--- src/rtl/hero_write_rx_if.sv ---
// Bus-side and downstream-side bundles for the hero write receiver.
// hero_bus_if carries one beat per cycle with no backpressure; hero_beat_if is a valid/ready stream.
interface hero_bus_if #(
  parameter int HERO_WIDTH = 36,
  parameter int SUB_W      = 7
);
  logic [1:0]            hw_cycle_type;
  logic [HERO_WIDTH-1:0] hw_wdat;
  logic [SUB_W-1:0]      hw_sub;
  logic                  hw_clk_en;

  modport master (output hw_cycle_type, hw_wdat, hw_sub, hw_clk_en);
  modport slave  (input  hw_cycle_type, hw_wdat, hw_sub, hw_clk_en);
endinterface

interface hero_beat_if #(
  parameter int HERO_WIDTH = 36,
  parameter int SUB_W      = 7,
  parameter int IDX_W      = 2
);
  logic                  out_valid;
  logic                  out_ready;
  logic [HERO_WIDTH-1:0] out_wdat;
  logic [SUB_W-1:0]      out_sub;
  logic                  out_last;
  logic                  out_err;
  logic [IDX_W-1:0]      out_beat_idx;

  modport master (output out_valid, out_wdat, out_sub, out_last, out_err, out_beat_idx,
                  input  out_ready);
  modport slave  (input  out_valid, out_wdat, out_sub, out_last, out_err, out_beat_idx,
                  output out_ready);
endinterface

--- src/rtl/hero_write_rx.sv ---
// Frames hero write bus beats into transactions, admits whole transactions into a
// first-word-fall-through beat FIFO and tracks delivery/drop/error status.
module hero_write_rx #(
  parameter int DEPTH      = 16,
  parameter int MAX_BEATS  = 4,
  parameter int CNT_W      = 16,
  parameter int HERO_WIDTH = 36,
  parameter int SUB_W      = 7
) (
  input  logic             clk,
  input  logic             rst,
  hero_bus_if.slave        hw_bus,
  hero_beat_if.master      out_bus,
  input  logic             stat_clr,
  output logic [CNT_W-1:0] txn_cnt,
  output logic [CNT_W-1:0] drop_cnt,
  output logic             err_len,
  output logic             err_proto
);
  localparam int IDX_W = (MAX_BEATS > 1) ? $clog2(MAX_BEATS) : 1;
  localparam int AW    = $clog2(DEPTH);

  typedef enum logic [1:0] {CT_IDLE = 2'd0, CT_VALID = 2'd1, CT_DONE = 2'd2, CT_RSVD = 2'd3} cycle_type_e;
  typedef enum logic [1:0] {S_IDLE, S_ACTIVE, S_DISCARD} state_e;

  typedef struct packed {
    logic [HERO_WIDTH-1:0] wdat;
    logic [SUB_W-1:0]      sub;
    logic                  last;
    logic                  err;
    logic [IDX_W-1:0]      idx;
  } beat_t;

  cycle_type_e ct;
  logic        beat_ok, is_done, proto_hit;

  assign ct        = cycle_type_e'(hw_bus.hw_cycle_type);
  assign beat_ok   = hw_bus.hw_clk_en && (ct == CT_VALID || ct == CT_DONE);
  assign is_done   = (ct == CT_DONE);
  assign proto_hit = hw_bus.hw_clk_en && (ct == CT_RSVD);

  // ---------------- FIFO state ----------------
  beat_t          mem [DEPTH];
  logic [AW-1:0]  wr_ptr_q, wr_ptr_d, rd_ptr_q, rd_ptr_d;
  logic [AW:0]    occ_q, occ_d, free;
  logic           push, pop, can_admit;
  beat_t          push_beat, head;

  // Admission reserves a whole transaction's worth of space against registered occupancy.
  assign free      = (AW+1)'(DEPTH) - occ_q;
  assign can_admit = free >= (AW+1)'(MAX_BEATS);

  // ---------------- framing FSM ----------------
  state_e           state_q, state_d;
  logic [IDX_W-1:0] idx_q, idx_d, next_idx;
  logic             txn_inc, drop_inc, len_set;

  assign next_idx = idx_q + 1'b1;

  always_comb begin
    // NOTE: every signal gets a default before the case, so no path can infer a latch.
    state_d   = state_q;
    idx_d     = idx_q;
    push      = 1'b0;
    push_beat = '{wdat: hw_bus.hw_wdat, sub: hw_bus.hw_sub, last: 1'b0, err: 1'b0, idx: '0};
    txn_inc   = 1'b0;
    drop_inc  = 1'b0;
    len_set   = 1'b0;
    unique case (state_q)
      S_IDLE: if (beat_ok) begin
        if (can_admit) begin
          push = 1'b1;
          if (is_done) begin
            push_beat.last = 1'b1;
            txn_inc        = 1'b1;
          end else begin
            idx_d   = '0;
            state_d = S_ACTIVE;
          end
        end else begin
          drop_inc = 1'b1;
          if (!is_done) state_d = S_DISCARD;
        end
      end
      S_ACTIVE: if (beat_ok) begin
        push          = 1'b1;
        push_beat.idx = next_idx;
        if (is_done) begin
          push_beat.last = 1'b1;
          txn_inc        = 1'b1;
          state_d        = S_IDLE;
        end else if (next_idx == IDX_W'(MAX_BEATS - 1)) begin
          // Beat MAX_BEATS without DONE: close it off as truncated, swallow the rest.
          push_beat.last = 1'b1;
          push_beat.err  = 1'b1;
          len_set        = 1'b1;
          txn_inc        = 1'b1;
          state_d        = S_DISCARD;
        end else begin
          idx_d = next_idx;
        end
      end
      S_DISCARD: if (beat_ok && is_done) state_d = S_IDLE;
      default: state_d = S_IDLE;
    endcase
  end

  // ---------------- FIFO datapath ----------------
  assign out_bus.out_valid = (occ_q != '0);
  assign pop               = out_bus.out_valid && out_bus.out_ready;
  assign head              = mem[rd_ptr_q];

  assign out_bus.out_wdat     = out_bus.out_valid ? head.wdat : '0;
  assign out_bus.out_sub      = out_bus.out_valid ? head.sub  : '0;
  assign out_bus.out_last     = out_bus.out_valid && head.last;
  assign out_bus.out_err      = out_bus.out_valid && head.err;
  assign out_bus.out_beat_idx = out_bus.out_valid ? head.idx  : '0;

  always_comb begin
    wr_ptr_d = push ? wr_ptr_q + 1'b1 : wr_ptr_q;
    rd_ptr_d = pop  ? rd_ptr_q + 1'b1 : rd_ptr_q;
    occ_d    = occ_q;
    if (push && !pop)      occ_d = occ_q + 1'b1;
    else if (!push && pop) occ_d = occ_q - 1'b1;
  end

  // NOTE: storage has no reset; validity is carried entirely by the pointers and occupancy.
  always_ff @(posedge clk) begin
    if (push) mem[wr_ptr_q] <= push_beat;
  end

  // ---------------- status ----------------
  logic [CNT_W-1:0] txn_cnt_q, txn_cnt_d, drop_cnt_q, drop_cnt_d;
  logic             err_len_q, err_len_d, err_proto_q, err_proto_d;

  always_comb begin
    txn_cnt_d   = (txn_inc  && txn_cnt_q  != '1) ? txn_cnt_q  + 1'b1 : txn_cnt_q;
    drop_cnt_d  = (drop_inc && drop_cnt_q != '1) ? drop_cnt_q + 1'b1 : drop_cnt_q;
    err_len_d   = err_len_q   || len_set;
    err_proto_d = err_proto_q || proto_hit;
    if (stat_clr) begin
      txn_cnt_d   = '0;
      drop_cnt_d  = '0;
      err_len_d   = 1'b0;
      err_proto_d = 1'b0;
    end
  end

  // NOTE: all state updates use non-blocking assignment so every register samples pre-edge values.
  always_ff @(posedge clk or posedge rst) begin
    if (rst) begin
      state_q     <= S_IDLE;
      idx_q       <= '0;
      wr_ptr_q    <= '0;
      rd_ptr_q    <= '0;
      occ_q       <= '0;
      txn_cnt_q   <= '0;
      drop_cnt_q  <= '0;
      err_len_q   <= 1'b0;
      err_proto_q <= 1'b0;
    end else begin
      state_q     <= state_d;
      idx_q       <= idx_d;
      wr_ptr_q    <= wr_ptr_d;
      rd_ptr_q    <= rd_ptr_d;
      occ_q       <= occ_d;
      txn_cnt_q   <= txn_cnt_d;
      drop_cnt_q  <= drop_cnt_d;
      err_len_q   <= err_len_d;
      err_proto_q <= err_proto_d;
    end
  end

  assign txn_cnt   = txn_cnt_q;
  assign drop_cnt  = drop_cnt_q;
  assign err_len   = err_len_q;
  assign err_proto = err_proto_q;

endmodule

--- src/flat_wrapper.sv ---
// flat-port wrapper written by rule: the top's interface ports become plain ports
module hero_write_rx_flat 
#(
  parameter int DEPTH      = 16,
  parameter int MAX_BEATS  = 4,
  parameter int CNT_W      = 16,
  parameter int HERO_WIDTH = 36,
  parameter int SUB_W      = 7
)
  (clk, rst, stat_clr, txn_cnt, drop_cnt, err_len, err_proto, hw_bus_hw_cycle_type, hw_bus_hw_wdat, hw_bus_hw_sub, hw_bus_hw_clk_en, out_bus_out_valid, out_bus_out_wdat, out_bus_out_sub, out_bus_out_last, out_bus_out_err, out_bus_out_beat_idx, out_bus_out_ready);
  hero_bus_if #(.HERO_WIDTH(HERO_WIDTH), .SUB_W(SUB_W)) hw_bus_i ();
  hero_beat_if #(.HERO_WIDTH(HERO_WIDTH), .SUB_W(SUB_W)) out_bus_i ();
  input  logic clk;
  input  logic rst;
  input  logic stat_clr;
  output logic [CNT_W-1:0] txn_cnt;
  output logic [CNT_W-1:0] drop_cnt;
  output logic err_len;
  output logic err_proto;
  input wire logic [$bits(hw_bus_i.hw_cycle_type)-1:0] hw_bus_hw_cycle_type;
  input wire logic [$bits(hw_bus_i.hw_wdat)-1:0] hw_bus_hw_wdat;
  input wire logic [$bits(hw_bus_i.hw_sub)-1:0] hw_bus_hw_sub;
  input wire logic [$bits(hw_bus_i.hw_clk_en)-1:0] hw_bus_hw_clk_en;
  output wire logic [$bits(out_bus_i.out_valid)-1:0] out_bus_out_valid;
  output wire logic [$bits(out_bus_i.out_wdat)-1:0] out_bus_out_wdat;
  output wire logic [$bits(out_bus_i.out_sub)-1:0] out_bus_out_sub;
  output wire logic [$bits(out_bus_i.out_last)-1:0] out_bus_out_last;
  output wire logic [$bits(out_bus_i.out_err)-1:0] out_bus_out_err;
  output wire logic [$bits(out_bus_i.out_beat_idx)-1:0] out_bus_out_beat_idx;
  input wire logic [$bits(out_bus_i.out_ready)-1:0] out_bus_out_ready;
  assign hw_bus_i.hw_cycle_type = hw_bus_hw_cycle_type;
  assign hw_bus_i.hw_wdat = hw_bus_hw_wdat;
  assign hw_bus_i.hw_sub = hw_bus_hw_sub;
  assign hw_bus_i.hw_clk_en = hw_bus_hw_clk_en;
  assign out_bus_out_valid = out_bus_i.out_valid;
  assign out_bus_out_wdat = out_bus_i.out_wdat;
  assign out_bus_out_sub = out_bus_i.out_sub;
  assign out_bus_out_last = out_bus_i.out_last;
  assign out_bus_out_err = out_bus_i.out_err;
  assign out_bus_out_beat_idx = out_bus_i.out_beat_idx;
  assign out_bus_i.out_ready = out_bus_out_ready;
  hero_write_rx #(.DEPTH(DEPTH), .MAX_BEATS(MAX_BEATS), .CNT_W(CNT_W), .HERO_WIDTH(HERO_WIDTH), .SUB_W(SUB_W)) u_core (.clk(clk), .rst(rst), .hw_bus(hw_bus_i), .out_bus(out_bus_i), .stat_clr(stat_clr), .txn_cnt(txn_cnt), .drop_cnt(drop_cnt), .err_len(err_len), .err_proto(err_proto));
endmodule
--- config.mk ---
export PLATFORM = ihp-sg13g2
export DESIGN_NAME = hero_write_rx_flat
export DESIGN_NICKNAME = d
export VERILOG_FILES = /design/src/rtl/hero_write_rx_if.sv /design/src/rtl/hero_write_rx.sv /design/src/flat_wrapper.sv
export SDC_FILE = /design/constraint.sdc
export NUM_CORES = 1
export LEC_CHECK = 0
export ABC_AREA = 1
export ABC_CLOCK_PERIOD_IN_PS = 3400
export BUFFER_PORTS_ARGS = -buffer_cell sg13g2_buf_2
export CORE_MARGIN = 25
export CORE_UTILIZATION = 40
export DETAILED_ROUTE_END_ITERATION = 8
export PLACE_DENSITY = 0.6
export SLEW_MARGIN = 20
export SYNTH_ARGS = -nofsm -noshare
export SYNTH_HDL_FRONTEND = slang
export SYNTH_SLANG_ARGS = --single-unit
--- constraint.sdc ---
create_clock -name clk -period 3.4 [get_ports clk]
set_clock_uncertainty 0.1 [all_clocks]
set_input_delay 0.34 -clock clk [delete_from_list [all_inputs] [get_ports clk]]
set_output_delay 0.34 -clock clk [all_outputs]
set_load 0.05 [all_outputs]
# After elaboration in Yosys (flattened, before gate mapping)
# Memory sizes are Yosys's and may differ from the RTL's.
# Cells that the tools add are included.
totals:
  ff_bits: 51
  mem_bits_rw: 752
  elab_cells: 110
  n_memories: 1
mem_list:
  columns: ["name", "depth", "width", "read_ports", "rd_clocked_by_memory_dff", "wr", "line", "text"]
  rows:
  - ["u_core.mem", 16, 47, 1, 0, 1, "hero_write_rx.sv:43", "beat_t mem [DEPTH];"]
op_classes:
  add_sub_neg: 8
  magnitude_cmp: 1
  eq_ne: 16
  n_mux: 52
  n_reduce_logical: 23
op_table:
  columns: ["cell", "count"]
  rows:
  - ["16-bit two-way mux", 4]
  - ["36-bit two-way mux", 1]
  - ["16-bit by 1-bit adder with 16-bit output, second input constant", 2]
  - ["2-bit two-way mux", 16]
  - ["16-bit != test, second input constant", 2]
  - ["1-bit two-way mux", 21]
  - ["1-bit logical AND", 10]
  - ["5-bit two-way mux", 2]
  - ["4-bit by 1-bit adder with 4-bit output, second input constant", 2]
  - ["2-bit equality test, second input constant", 4]
  - ["2-bit by 1-bit != test with 1-bit output, second input constant", 4]
  - ["2-bit nonzero test", 4]
  - ["7-bit two-way mux", 1]
  - ["7-bit AND reduction", 1]
  - ["2-bit != test, second input constant", 3]
  - ["1-bit one-hot mux with 2 select lines", 3]
  - ["2-bit one-hot mux with 3 select lines", 1]
  - ["5-bit by 1-bit adder with 5-bit output, second input constant", 1]
  - ["5-bit by 3-bit >= comparator with 1-bit output, second input constant", 1]
  - ["5-bit AND reduction", 1]
  - ["5-bit nonzero test", 1]
  - ["5-bit by 1-bit subtractor with 5-bit output, second input constant", 1]
  - ["5-bit subtractor, first input constant", 1]
  - ["2-bit by 1-bit equality test with 1-bit output, second input constant", 2]
  - ["other kinds (8)", 11]

# Logic depth before layout (Yosys ltp)
# Gate-level depths: netlist of run 1.
logic_depth:
  depth_word: 9
  mapped_depth: 17
  ltp_nobuf: 15

# Worst setup path after synthesis of run 1
# OpenSTA, ideal clock, no wires.
synth_timing:
  path_type: "register -> output"
  from: "reg u_core.rd_ptr_q[1]"
  to: "out out_bus_out_wdat[21]"
  t_arrival_ns: 1.310
  t_required_ns: 2.960
  path_slack_ns: 1.650
  stages_incl_launch_ff: 10
  path_cell_list: "dfrbpq_1 buf_2 nand2_1 buf_1 inv_1 buf_1 buf_1 a221oi_1 nand3b_1 a21oi_1"
synth_via:
  elab_chain_len: 2
synth_rtl:
  columns: ["element", "line", "text"]
  rows:
  - ["start: declaration", "hero_write_rx.sv:44", "logic [AW-1:0] wr_ptr_q, wr_ptr_d, rd_ptr_q, rd_ptr_d;"]
  - ["start signal: assignment", "hero_write_rx.sv:165", "rd_ptr_q <= rd_ptr_d;"]
  - ["memory read 16 x 47 bit", null, null]
  - ["36-bit two-way mux", "hero_write_rx.sv:113", "assign out_bus.out_wdat = out_bus.out_valid ? head.wdat : '0;"]
  - ["end: declaration", "flat_wrapper.sv:25", "output wire logic [$bits(out_bus_i.out_wdat)-1:0] out_bus_out_wdat;"]
# Every way passes these cells.

# Worst setup path after layout of run 1
layout_timing:
  from: "reg u_core.rd_ptr_q[0]"
  to: "out out_bus_out_wdat[6]"
# The elaborated chain is that of the path after synthesis.

==> run summary, run 1 <==
Setup repair after global routing left no endpoint under its margin. Tap insertion was completed with 0 tapcells. Summed over all cells, the static leakage comes to 6473 nW. CTS saw 803 sinks. The tools report the total DRC errors in the routed layout as 0. The routed wire length per instance works out to 27.51 um. Dividing total power by cell area gives a power density of 442.8 mW/mm^2. The category of the critical setup timing path was reg2out. The synthesized netlist devotes 13.55% of its cell area to compound gates.

The repair_antennas step left the layout with diodes totalling 0. The logs give 1 for the max-fanout violation count and 4 for the H-tree level count. At the pin with the least slew margin, the transition time is 434.8 ps.

The share of cells above drive strength 1 is 9.098%, and the average size of a mapped cell is 17.11 um^2. The die is 475.0 um wide. The total area inside the core boundary comes to 0.1796 mm^2. Of all nets on the critical path, the largest fanout is 8.

The tools report the count of nets after finishing as 5470. By area, the combinational part of the netlist is dominated by simple AND/OR/NAND/NOR gates. Synthesis produced a netlist whose cell count is 4224.

The vertical die dimension was 475.0 um; the clock network latency to the later pin of the worst-skew pair was 360 ps. Global routing finished with a remaining overflow of 0. Detailed placement finished with a half-perimeter wire length of 112.7 mm. The smallest clock period supported by the final layout is computed as 2936 ps. The classification of the worst-slack hold path was in2reg. The checks that failed: max-fanout violations.

STA classifies the critical path endpoint as a primary output. The initial cell density of the core came out at 40.23%. The logs give 0 for the final hold violation count and 54.44% for the sequential area share after synthesis. The first global-routing pass estimated 224.9 mm of wire. Cells fill 46.07% of the core in the end.

Clock-pin slew was measured on the worst setup and hold paths at 30 ps. The via count of the first global-routing pass is 31985. Headroom to the max-slew limit came out at 82.66%. For this run, the detailed router's first-pass iteration total came to 5. For the maximum count of clock buffers along a single path, the log shows 3. The flow ran to the end, but the final reports show violations. The dominant register cell in the synthesized netlist was sg13g2_dfrbpq_1. Entering global routing, the biggest net connects 17 pins.

Setup total negative slack on the finished layout was measured at 0 ps. For the total number of placement rows, the log shows 112. Max-cap violations in this run came to 0. The detail route stage leaves a number of antenna-violating nets equal to 0.

Synthesis inferred 803 register bits. The required time of the worst setup path is 2960 ps, and the total CTS buffers is 118. The placer's final routability congestion estimate came out at 0.4669. Of the total synthesized cell area, the portion taken by XOR and XNOR cells is 0.1607%. The startpoint kind of the worst setup timing path was a flip-flop. After detailed routing, the total wire length is 149.4 mm.

Counting distinct cell types in the post-synthesis netlist gives 36. Input and output buffers added on the ports amount to 131. Summing the areas of all and, or, nand and nor instances in the mapped netlist gives 21.85% of the synthesized area. In this run, the number of DRC markers left after iteration 0 of detailed routing was 1450. Combined area of all synthesized cells: 0.07227 mm^2. The number of setup violations in the final report is 0. Summing over every cut layer, the via total after detailed routing is 31407.

Worst endpoint data arrival time: 2500 ps. The global-route total usage across every layer was 8.410%. The run gives 1 as the number of synthesis warnings. The layout overhead on the synthesized area is 14.52%, and the initial antenna violation count is 0. The achievable clock frequency is 0.3406 GHz. The number of pins with negative max-slew slack in the final report was 0. Using the TritonRoute via totals, the vias-per-cell ratio works out to 5.784. TritonCTS built the clock tree. The area enclosed by the die boundary is 0.2257 mm^2, and the multiplexer share of the synthesized area is 0.1004%.

For the number of top-level design ports, the log shows 132. Clock tree synthesis selected as its root buffer the cell sg13g2_buf_16. Across the VDD grid, the largest voltage drop is 26230 uV. The ratio of final minimum period to clock period is 86.35%.
-- per-layer routing --
metal   wire (um)  share of wire, %  vias to the layer above  track usage, %
Metal5         26             0.017                        -               0
Metal4       3300               2.2                        6          0.1125
Metal2      76810                51                    14542           19.47
Metal1          -                 -                    16413               -
Metal3      69250                46                      446           14.50
-- sequential cells by signal (all words and copies together), names as in the netlist, 2 cells and up --
signal	count
u_core.drop_cnt	16
u_core.idx_q	2
u_core.mem	752
u_core.occ_q	5
u_core.rd_ptr_q	4
u_core.state_q	2
u_core.txn_cnt	16
u_core.wr_ptr_q	4
-- metrics by stage --
step	worst slack, ps	cell area, um^2	hold WS [ps]	total power, mW	cells
floorplan	1650	77720	164.3	25.33	4975
global placement	883.8	76600	174.4	28.18	5284
detailed placement	797.0	76600	178.4	28.34	5284
CTS	361.8	82570	2.820	36.81	5418
global route	111.4	82760	5.121	38.45	5430
finish	464.0	82760	92.46	36.65	5430
-- cell usage after synthesis (48+ instances only) --
cell type	number	area (um^2)
sg13g2_nand2_1	743	5392
sg13g2_nand3_1	441	4001
sg13g2_buf_8	48	1132
sg13g2_a21oi_1	185	1678
sg13g2_nor2_1	50	362.9
sg13g2_buf_16	66	2994
sg13g2_nand2b_1	335	3039
sg13g2_nand2_2	180	1960
sg13g2_o21ai_1	788	7149
sg13g2_buf_1	193	1401
sg13g2_dfrbpq_1	803	39340
sg13g2_a22oi_1	72	781.1
sg13g2_inv_1	115	626.0
-- critical path, cell delays in order (launching register included) --
cell and delay (ps):
sg13g2_dfrbpq_1 240, sg13g2_buf_2 160, sg13g2_nand2_1 170, sg13g2_inv_1 270, sg13g2_buf_2 230, sg13g2_buf_2 170, sg13g2_buf_1 140, sg13g2_buf_1 190
sg13g2_a22oi_1 90, sg13g2_nand3_1 60, sg13g2_nand3_1 80, sg13g2_a21oi_1 130, sg13g2_buf_2 190
-- final cells by class --
class,instances,area (um^2)
Fill cell,10690,96880
Sequential cell,803,39340
Multi-Input combinational cell,2916,25770
Clock buffer,130,5897
Timing Repair Buffer,708,5616
Tie cell,752,5458
Inverter,121,680.4
-- cell usage in the layout, fill, tap and decap left out, types with 2 or more instances in the layout --
cell type / count
sg13g2_xnor2_1: 7
sg13g2_nand2b_1: 335
sg13g2_buf_1: 537
sg13g2_and2_1: 3
sg13g2_buf_2: 149
sg13g2_nand2_1: 743
sg13g2_nor3_2: 7
sg13g2_a221oi_1: 8
sg13g2_nor2b_2: 3
sg13g2_a21oi_1: 185
sg13g2_nand2_2: 180
sg13g2_nor4_1: 7
sg13g2_dfrbpq_1: 803
sg13g2_nand3b_1: 11
sg13g2_tiehi: 752
sg13g2_nand4_1: 4
sg13g2_inv_1: 115
sg13g2_dlygate4sd3_1: 16
sg13g2_mux2_1: 4
sg13g2_nor2_2: 10
sg13g2_nor2_1: 50
sg13g2_nand3_1: 441
sg13g2_buf_4: 4
sg13g2_nor3_1: 27
sg13g2_inv_2: 5
sg13g2_buf_16: 130
sg13g2_a22oi_1: 72
sg13g2_o21ai_1: 788
sg13g2_buf_8: 2
sg13g2_nor2b_1: 22
sg13g2_a21o_1: 4
-- final timing paths --
path | slack [ps] | cells after the start | start | to
setup / recovery | 460 | 12 | u_core.rd_ptr_q[0]$_DFFE_PP0P_ | out_bus_out_wdat[6]
hold / removal | 90 | 3 | hw_bus_hw_wdat[20] | u_core.mem[11][31]$_DFFE_PP_
setup reg to reg | 920 | 13 | u_core.occ_q[2]$_DFFE_PP0P_ | u_core.mem[9][30]$_DFFE_PP_
hold reg to reg | 180 | 2 | u_core.mem[8][31]$_DFFE_PP_ | u_core.mem[8][31]$_DFFE_PP_
max in group asynchronous | 2310 | 5 | rst | u_core.drop_cnt[15]$_DFFE_PP0P_
min in group asynchronous | 160 | 2 | rst | u_core.txn_cnt[9]$_DFFE_PP0P_
-- report_power, final --
part           internal (mW)  total [mW]  switching, mW
clock                   5.54        8.43           2.88
sequential              17.4        18.7           1.21
combinational           3.48        9.57           6.08
-- what timing repair did --
item | 4_1_cts | 5_1_grt
setup buffers | 0 | 0
hold buffers | 4 | 12
resized for setup | 0 | 0
hold endpoints to repair | 6 | 16
-- cell families (layout without fill, tap and decap cells) --
group,count (synthesis),count (layout)
other cells,1,752
simple gates,1846,1846
flops,803,803
compound gates,1058,1058
mux,4,4
buf+inv,504,959
xor+xnor,8,8
No activity file was read; power rests on OpenSTA's default activity.
==> run 2, diff against run 1 <==
Settings changed: ABC_AREA 1 to default, CORE_ASPECT_RATIO from default to 0.5.
==> run 2 against run 1 <==
Effect of this change: the run still ends with max-fanout violations unresolved; final cell count is 34% lower; synthesized cell count down 41%; sequential cell count stayed put; power down 12%; combinational power fell by 22%; largest cell class unchanged.
==> run summary, run 2 <==
From left edge to right edge, the die measures 636.7 um. The worst hold path belongs to the class in2reg. In this run, the number of DRC markers left after iteration 0 of detailed routing was 838. Global routing finished with a remaining overflow of 0.

The max-fanout violation count was 2. Most common cell after layout, fill and taps aside: sg13g2_dfrbpq_1. The required time of the worst setup path was 2960 ps; the layout overhead on the synthesized area was 17.03%. Counting along the longest clock path gives a buffer depth of 3.

Row generation in the floorplan step produced 77 rows. The tools report the post-synthesis instance total as 2484. The logs give 730 um for the Metal4 layer wire length in the routed design and 118 for the total CTS buffers.

The largest driver fanout on the critical path was 8; the number of setup violations in the final report was 0. The tools report the length of routed wiring on Metal2 as 65.10 mm. More flip-flops sit in one register than any other, and that register is u_core.mem.

In this run the remaining antenna-violating nets after routing total 0. In this run the tightest slew margin relative to its limit is 73.92%. By area the synthesized netlist is led by sg13g2_dfrbpq_1 (57%), sg13g2_mux2_1 (18%), sg13g2_mux4_1 (13%), sg13g2_buf_8 (3.0%), sg13g2_buf_1 (1.8%).

In this run the power density over the cells is 401.5 mW/mm^2. Ranked by instance count, the synthesized netlist is headed by sg13g2_dfrbpq_1 (803), sg13g2_mux2_1 (698), sg13g2_mux4_1 (235). Counting the fill cells in the layout gives 9232.

The worst endpoint data arrival time came out at 2200 ps. The run finished, with violations left. For the number of synthesis warnings, the log shows 1. The share of cells above drive strength 1 was 9.106%.

Clock-pin slew was measured on the worst setup and hold paths at 30 ps. The die covers 0.2186 mm^2. Setup repair after global routing left no endpoint under its margin. The final reports fail on max-fanout violations. The number of top-level design ports was 132; the post-cts sizing count was 0. The run gives 0 as the total DRC errors in the routed layout. Cell internal power was estimated by the tool at 25.84 mW. For the post-CTS repair timing setup buffer count, the log shows 0.

The run gives 803 as the sink count of the clock tree. The wire-length estimate of the detail-placed layout is 94.12 mm. The first global-routing pass estimated 187.9 mm of wire. The clock network latency to the later pin of the worst-skew pair is 370 ps, and the maximum resistive drop on vdd is 5693 uV. The standard cell core area was 0.1706 mm^2; the final period demand of the worst path was 2640 ps. Each instance of the synthesized netlist takes up on average 27.71 um^2. The register with the most flip-flops in the layout has 752 of them.

The final layout contains 3598 nets. Worst slack after detailed placement: 901.1 ps. Most area-hungry cell type in the Yosys netlist: sg13g2_dfrbpq_1. Clock tree synthesis selected as its root buffer the cell sg13g2_buf_16. In the synthesized netlist the dominant register cell turns out to be sg13g2_dfrbpq_1. The final layout contains routed wiring with a total length of 126.3 mm. The most numerous cell in the Yosys netlist is sg13g2_dfrbpq_1.

The via total after detailed routing is 21170, and the slew at the pin closest to its max-slew limit is 654.0 ps. Number of buffers inserted for hold repair after clock tree synthesis: 10. For this configuration, the core starts out at a cell density of 40.36%.

The logs give 0 ps for the total negative slack and 759.8 ps for the post-route worst setup slack. The critical path is of the reg2out type. In the layout the commonest cells are sg13g2_dfrbpq_1 (803), sg13g2_tiehi (752), sg13g2_mux2_1 (698).

The distinct cell type count after synthesis came out at 35. The tools report the H-tree level count as 4. TritonCTS built the clock tree. The congestion estimate from routability-driven global placement came to 0.4652.

In this run the cell area measured after placement is 0.07442 mm^2. The logs give 0 for the number of pins with negative max-slew slack in the final report and 23.1% for the combinational fraction of design power. After synthesis the netlist holds a flip-flop and latch count of 803. Static timing analysis puts the maximum clock frequency at 0.3788 GHz.

Of the synthesized area, sequential elements account for 57.14%. Summed over all nets, the switching power comes to 6.501 mW. Dividing the detail-routed via count by the number of cells gives 5.938. STA classifies the critical path endpoint as a primary output. The run gives 0 as the final hold violation count. For this design the static power due to leakage is 6171 nW. The number of port buffers was 131; the number of detailed-routing iterations run before antenna repair was 4.

The combined area of all synthesized cells is 0.06884 mm^2, and the Metal3 wire length is 60.48 mm. On the final layout, the worst hold slack is 87.71 ps. The tools report the portion of total power attributed to sequential cells as 50.9%. The via count of the first global-routing pass is 23763, and the switching share of power is 20.10%.

The startpoint kind of the worst setup timing path is a flip-flop. Entering global routing, the biggest net connects 17 pins. The run gives 26.0% as the clock network fraction of design power. The tool flagged a number of max-cap violations equal to 0. The routed wire length per instance is 35.43 um, and the ratio of final minimum period to clock period is 77.65%. The share of Yosys cell area claimed by the top area cell type came out at 57.14%. Global-route total usage across every layer: 7.419%.

For this floorplan the total number of well-tap instances is 0. The die is 343.3 um tall. The final instance area was 0.08057 mm^2; the initial antenna violation count was 1.
## run 2: cell count changes in the layout (fill, tap and decap cells not counted), moves of 241 or more
cell and change:
sg13g2_nand2b_1 -330, sg13g2_nand2_1 -656, sg13g2_mux2_1 +694, sg13g2_nand3_1 -408, sg13g2_buf_1 -241, sg13g2_o21ai_1 -711
## run 2: cell type report
cell class	count	area, um^2	area share (%)
Sequential cell	803	39340	48.83
Multi-Input combinational cell	1354	25570	31.74
Clock buffer	130	5897	7.319
Tie cell	752	5458	6.774
Timing Repair Buffer	496	4142	5.141
Inverter	23	125.2	0.1554
Antenna cell	7	38.10	0.04729
## run 2: worst max-delay path, cell delays in order (launching register included)
cell and delay (ps):
sg13g2_dfrbpq_1 340, sg13g2_buf_2 250, sg13g2_buf_8 140, sg13g2_buf_1 340, sg13g2_mux4_1 340, sg13g2_mux4_1 210, sg13g2_and2_1 80, sg13g2_buf_2 130
## run 2: cells by family (layout without fill, tap and decap cells)
group           Yosys count  count (layout)  share of synthesized area [%]
mux                     933             933                          31.40
flops                   803             803                          57.14
buf+inv                 326             649                          5.704
simple gates            287             287                          3.735
compound gates          114             114                          1.581
xor+xnor                 20              20                         0.4217
other cells               1             759                        0.01054
## run 2: path summary, 6_finish.rpt
path / startpoint / slack (ps) / cells after the start / end
worst min register to register: u_core.mem[11][1]$_DFFE_PP_ / 180 / 2 / u_core.mem[11][1]$_DFFE_PP_
min in group asynchronous: rst / 210 / 2 / u_core.drop_cnt[15]$_DFFE_PP0P_
max in group asynchronous: rst / 2200 / 5 / u_core.rd_ptr_q[0]$_DFFE_PP0P_
worst max-delay path: u_core.rd_ptr_q[0]$_DFFE_PP0P_ / 760 / 7 / out_bus_out_wdat[25]
worst max register to register: u_core.occ_q[0]$_DFFE_PP0P_ / 1080 / 9 / u_core.mem[4][13]$_DFFE_PP_
worst min-delay path: hw_bus_hw_cycle_type[1] / 90 / 3 / u_core.err_proto$_DFF_PP0_
## run 2: power by group through the flow
stage / Combinational (mW) / Clock [mW] / Sequential (mW)
floorplan: 6.29 / 0 / 16.2
global placement: 7.48 / 0 / 16.6
detailed placement: 7.51 / 0 / 16.6
CTS: 7.55 / 8.52 / 16.5
global route: 7.91 / 8.85 / 16.6
finish: 7.46 / 8.42 / 16.5
## run 2: per-layer routing
metal   global-route usage [%]  part of all wire (%)
Metal2                   17.03                    52
Metal3                   13.00                    48
Metal4                       0                  0.58
Metal5                       0                     0
## run 2: through the flow
step	total power [mW]	std cells	util [%]
2_1_floorplan	22.49	3235	-
3_3_place_gp	24.03	3415	43.63
3_5_place_dp	24.11	3415	43.63
4_1_cts	32.56	3555	47.18
5_1_grt	33.39	3558	47.21
6_report	32.35	3565	47.23
==> run 3, diff against run 2 <==
Settings changed: ABC_CLOCK_PERIOD_IN_PS 3400 to 2400, PLACE_DENSITY 0.6 to 0.63.
Clock period 3.4 ns to 2.4 ns, I/O delays scaled along.
==> run 3 against run 2 <==
Effect of this change: the run still ends with max-fanout violations unresolved; clock power up 41%; die area did not move; clock-buffer cell count did not move; sequential power grew 41%; largest cell class unchanged; highest routed layer is now Metal5.
==> run summary, run 3 (synthesis results as in run 2) <==
The run gives 0 as the final hold violation count. Switching share of power: 19.94%. Max-fanout violation count: 1.

The routed wire length per instance works out to 34.64 um. The number of nets with antenna violations after detailed routing came out at 0. By instance count, the cell type seen most on the critical path is sg13g2_buf_2. Including well taps, the total number of placed cells is 3446.

In the layout the commonest cells are sg13g2_dfrbpq_1 (802), sg13g2_tiehi (752), sg13g2_mux2_1 (698). The register with the most flip-flops in the final layout is u_core.mem. The classification of the worst-slack hold path is in2reg. The logs give 17 for the maximum number of pins on one net before global-route repair and 2060 ps for the required time of the worst setup path. Setup violations remaining at the end of the flow were counted as 0. The H-tree was split into 4 levels. Dividing total power by cell area gives a power density of 562.9 mW/mm^2. Per report_power, the combinational group accounts for 23.3% of the total. The run finished, with violations left.

Overall power consumption after layout is estimated at 45.90 mW. For the total routed wirelength, the log shows 125.5 mm. The routed design could run at a clock period as short as 2214 ps. The run gives 188.6 mm as the first-pass GRT wire length.

The worst setup path is of the reg2out kind. For the placed standard-cell area, the log shows 0.07489 mm^2. The share of total power dissipated in sequential elements is 50.8%. The largest driver fanout on the critical path works out to 8. The worst path meets setup with 185.7 ps of slack.

The largest single stage delay on the critical path is 270 ps. Of the available clock period, the critical path in the final layout requires 92.26%. Leakage power of the design: 6150 nW.

At the placement stage, the worst setup path has a slack of 250.3 ps. The clock transition at the registers of the reported paths works out to 20 ps. The via density per instance came out at 5.957.

The post-route netlist has 10.08% of its cells at a drive strength greater than 1. From bottom edge to top edge, the die measures 343.3 um. In this run, the number of DRC markers left after iteration 0 of detailed routing was 768. The via total after detailed routing is 21577, and the worst endpoint data arrival time is 1870 ps. The tools report the count of non-filler cells in the finished layout as 3622. During placement, the flow inserted port buffers numbering 131. TritonCTS created 118 clock buffers. The half-perimeter wire length after detailed placement is 93.12 mm, and the internal power component is 36.74 mW.

132 I/O pins were placed. The tools report the number of pins with negative max-slew slack in the final report as 0. From synthesis to final layout, the design area changed by 18.47%. The critical path goes through buf_4, buf_2, buf_2, mux4_1, mux4_1, and2_1, buf_2. Once the floorplan was initialized, standard cells occupied 40.36% of the core.

The initial antenna violation count came out at 1. At the pin with the least slew margin, the transition time is 535.2 ps. For the via count of the first global-routing pass, the log shows 24072.

TritonCTS built the clock tree. The total area inside the core boundary comes to 0.1706 mm^2. The global-route total usage across every layer came out at 7.371%. Hold slack: 138.5 ps.

On the critical path, the stage with the largest delay is an instance of sg13g2_mux4_1. The run gives 0.2186 mm^2 as the area enclosed by the die boundary. The congestion estimate from routability-driven global placement came to 0.4582. The width of the die is 636.7 um, and the total congestion overflow after global routing is 0. After detailed routing, the number of remaining DRC violations is 0.

After the last flow step, the layout net total stands at 3662. The number of maximum-capacitance constraint violations came out at 0. The tree is rooted in a sg13g2_buf_16. The tools report the startpoint kind of the worst setup timing path as a flip-flop.

Tap insertion was completed with 0 tapcells. The total number of placement rows was 77. After clock tree synthesis, the setup repair step added 0 buffers. Setup repair after global routing could not meet its margin everywhere.

For this run, the detailed router's first-pass iteration total came to 5. The worst slew margin relative to its limit was 78.66%. For the sink count of the clock tree, the log shows 803.

Across the VDD grid, the largest voltage drop is 8940 uV. The flip-flop count of the largest register after layout came out at 752. The finished cells cover 0.08155 mm^2. Antenna cell count: 0. The final reports fail on max-fanout violations. The maximum count of clock buffers along a single path is 3, and the buffers plus inverters on the worst setup path is 4.

Cell type group with the largest total delay on the critical path: buffers and inverters. STA classifies the critical path endpoint as a primary output. At the later pin of the worst-skew pair, clock insertion delay measures 370 ps. The achievable clock frequency is 0.4516 GHz. Per report_power, the clock group accounts for 25.9% of the total. Leaving out fill and tap cells, the most frequent cell in the layout is sg13g2_dfrbpq_1. The reported net switching power is 9.155 mW.
-- run 3: changes by cell type in the layout (fill, tap and decap cells not counted), moves of 7 or more --
cell | before | now
sg13g2_buf_2 | 173 | 194
sg13g2_buf_1 | 296 | 287
sg13g2_dlygate4sd3_1 | 13 | 46
sg13g2_antennanp | 7 | 0
sg13g2_buf_8 | 1 | 10
sg13g2_buf_4 | 13 | 23
-- run 3: metrics by stage --
step,setup TNS (ps),util [%]
2_1_floorplan,0,-
3_3_place_gp,0,43.90
3_5_place_dp,0,43.90
4_1_cts,0,47.80
5_1_grt,-67.89,47.81
6_report,0,47.81
-- run 3: power groups by stage --
stage | registers (mW) | clock network [mW] | logic [mW]
detailed placement | 23.5 | 0 | 10.7
CTS | 23.4 | 12.0 | 10.8
finish | 23.3 | 11.9 | 10.7
global placement | 23.4 | 0 | 10.6
global route | 23.6 | 12.5 | 11.3
floorplan | 22.9 | 0 | 8.91
-- run 3: what timing repair did --
action,CTS,global route
hold buffers,46,0
endpoints found under the setup margin,27,6
hold endpoints to repair,116,0
gates resized for setup,4,1
-- run 3: worst min-delay path: cells and delay by family --
kind	cells	cell delay, ps
buf+inv	2	190
mux	1	140
-- run 3: layout make-up --
cell class | count | area [um^2]
tie | 752 | 5458
multi-input combinational | 1354 | 25570
sequential | 803 | 39340
clock buffer | 130 | 5897
timing repair buffer | 560 | 5164
inverter | 23 | 125.2
fill | 9109 | 89030
-- run 3: worst paths after layout --
check                                               start                               to  slack (ps)  cells past startpoint
min                                     hw_bus_hw_wdat[1]     u_core.mem[14][12]$_DFFE_PP_         140                      3
max                        u_core.rd_ptr_q[0]$_DFFE_PP0P_             out_bus_out_wdat[22]         190                      7
max reg2reg                 u_core.state_q[1]$_DFFE_PP0P_      u_core.mem[8][38]$_DFFE_PP_         360                      8
max in group asynchronous                             rst  u_core.drop_cnt[11]$_DFFE_PP0P_        1510                      4
min in group asynchronous                             rst  u_core.drop_cnt[15]$_DFFE_PP0P_         230                      2
min reg2reg                    u_core.mem[1][0]$_DFFE_PP_       u_core.mem[1][0]$_DFFE_PP_         180                      2
-- run 3: metal layers --
layer / GRT usage, % / wire (um)
Metal3: 12.73 / 58720
Metal2: 17.14 / 65790
Metal4: 0 / 858
Metal5: 0.01837 / 86
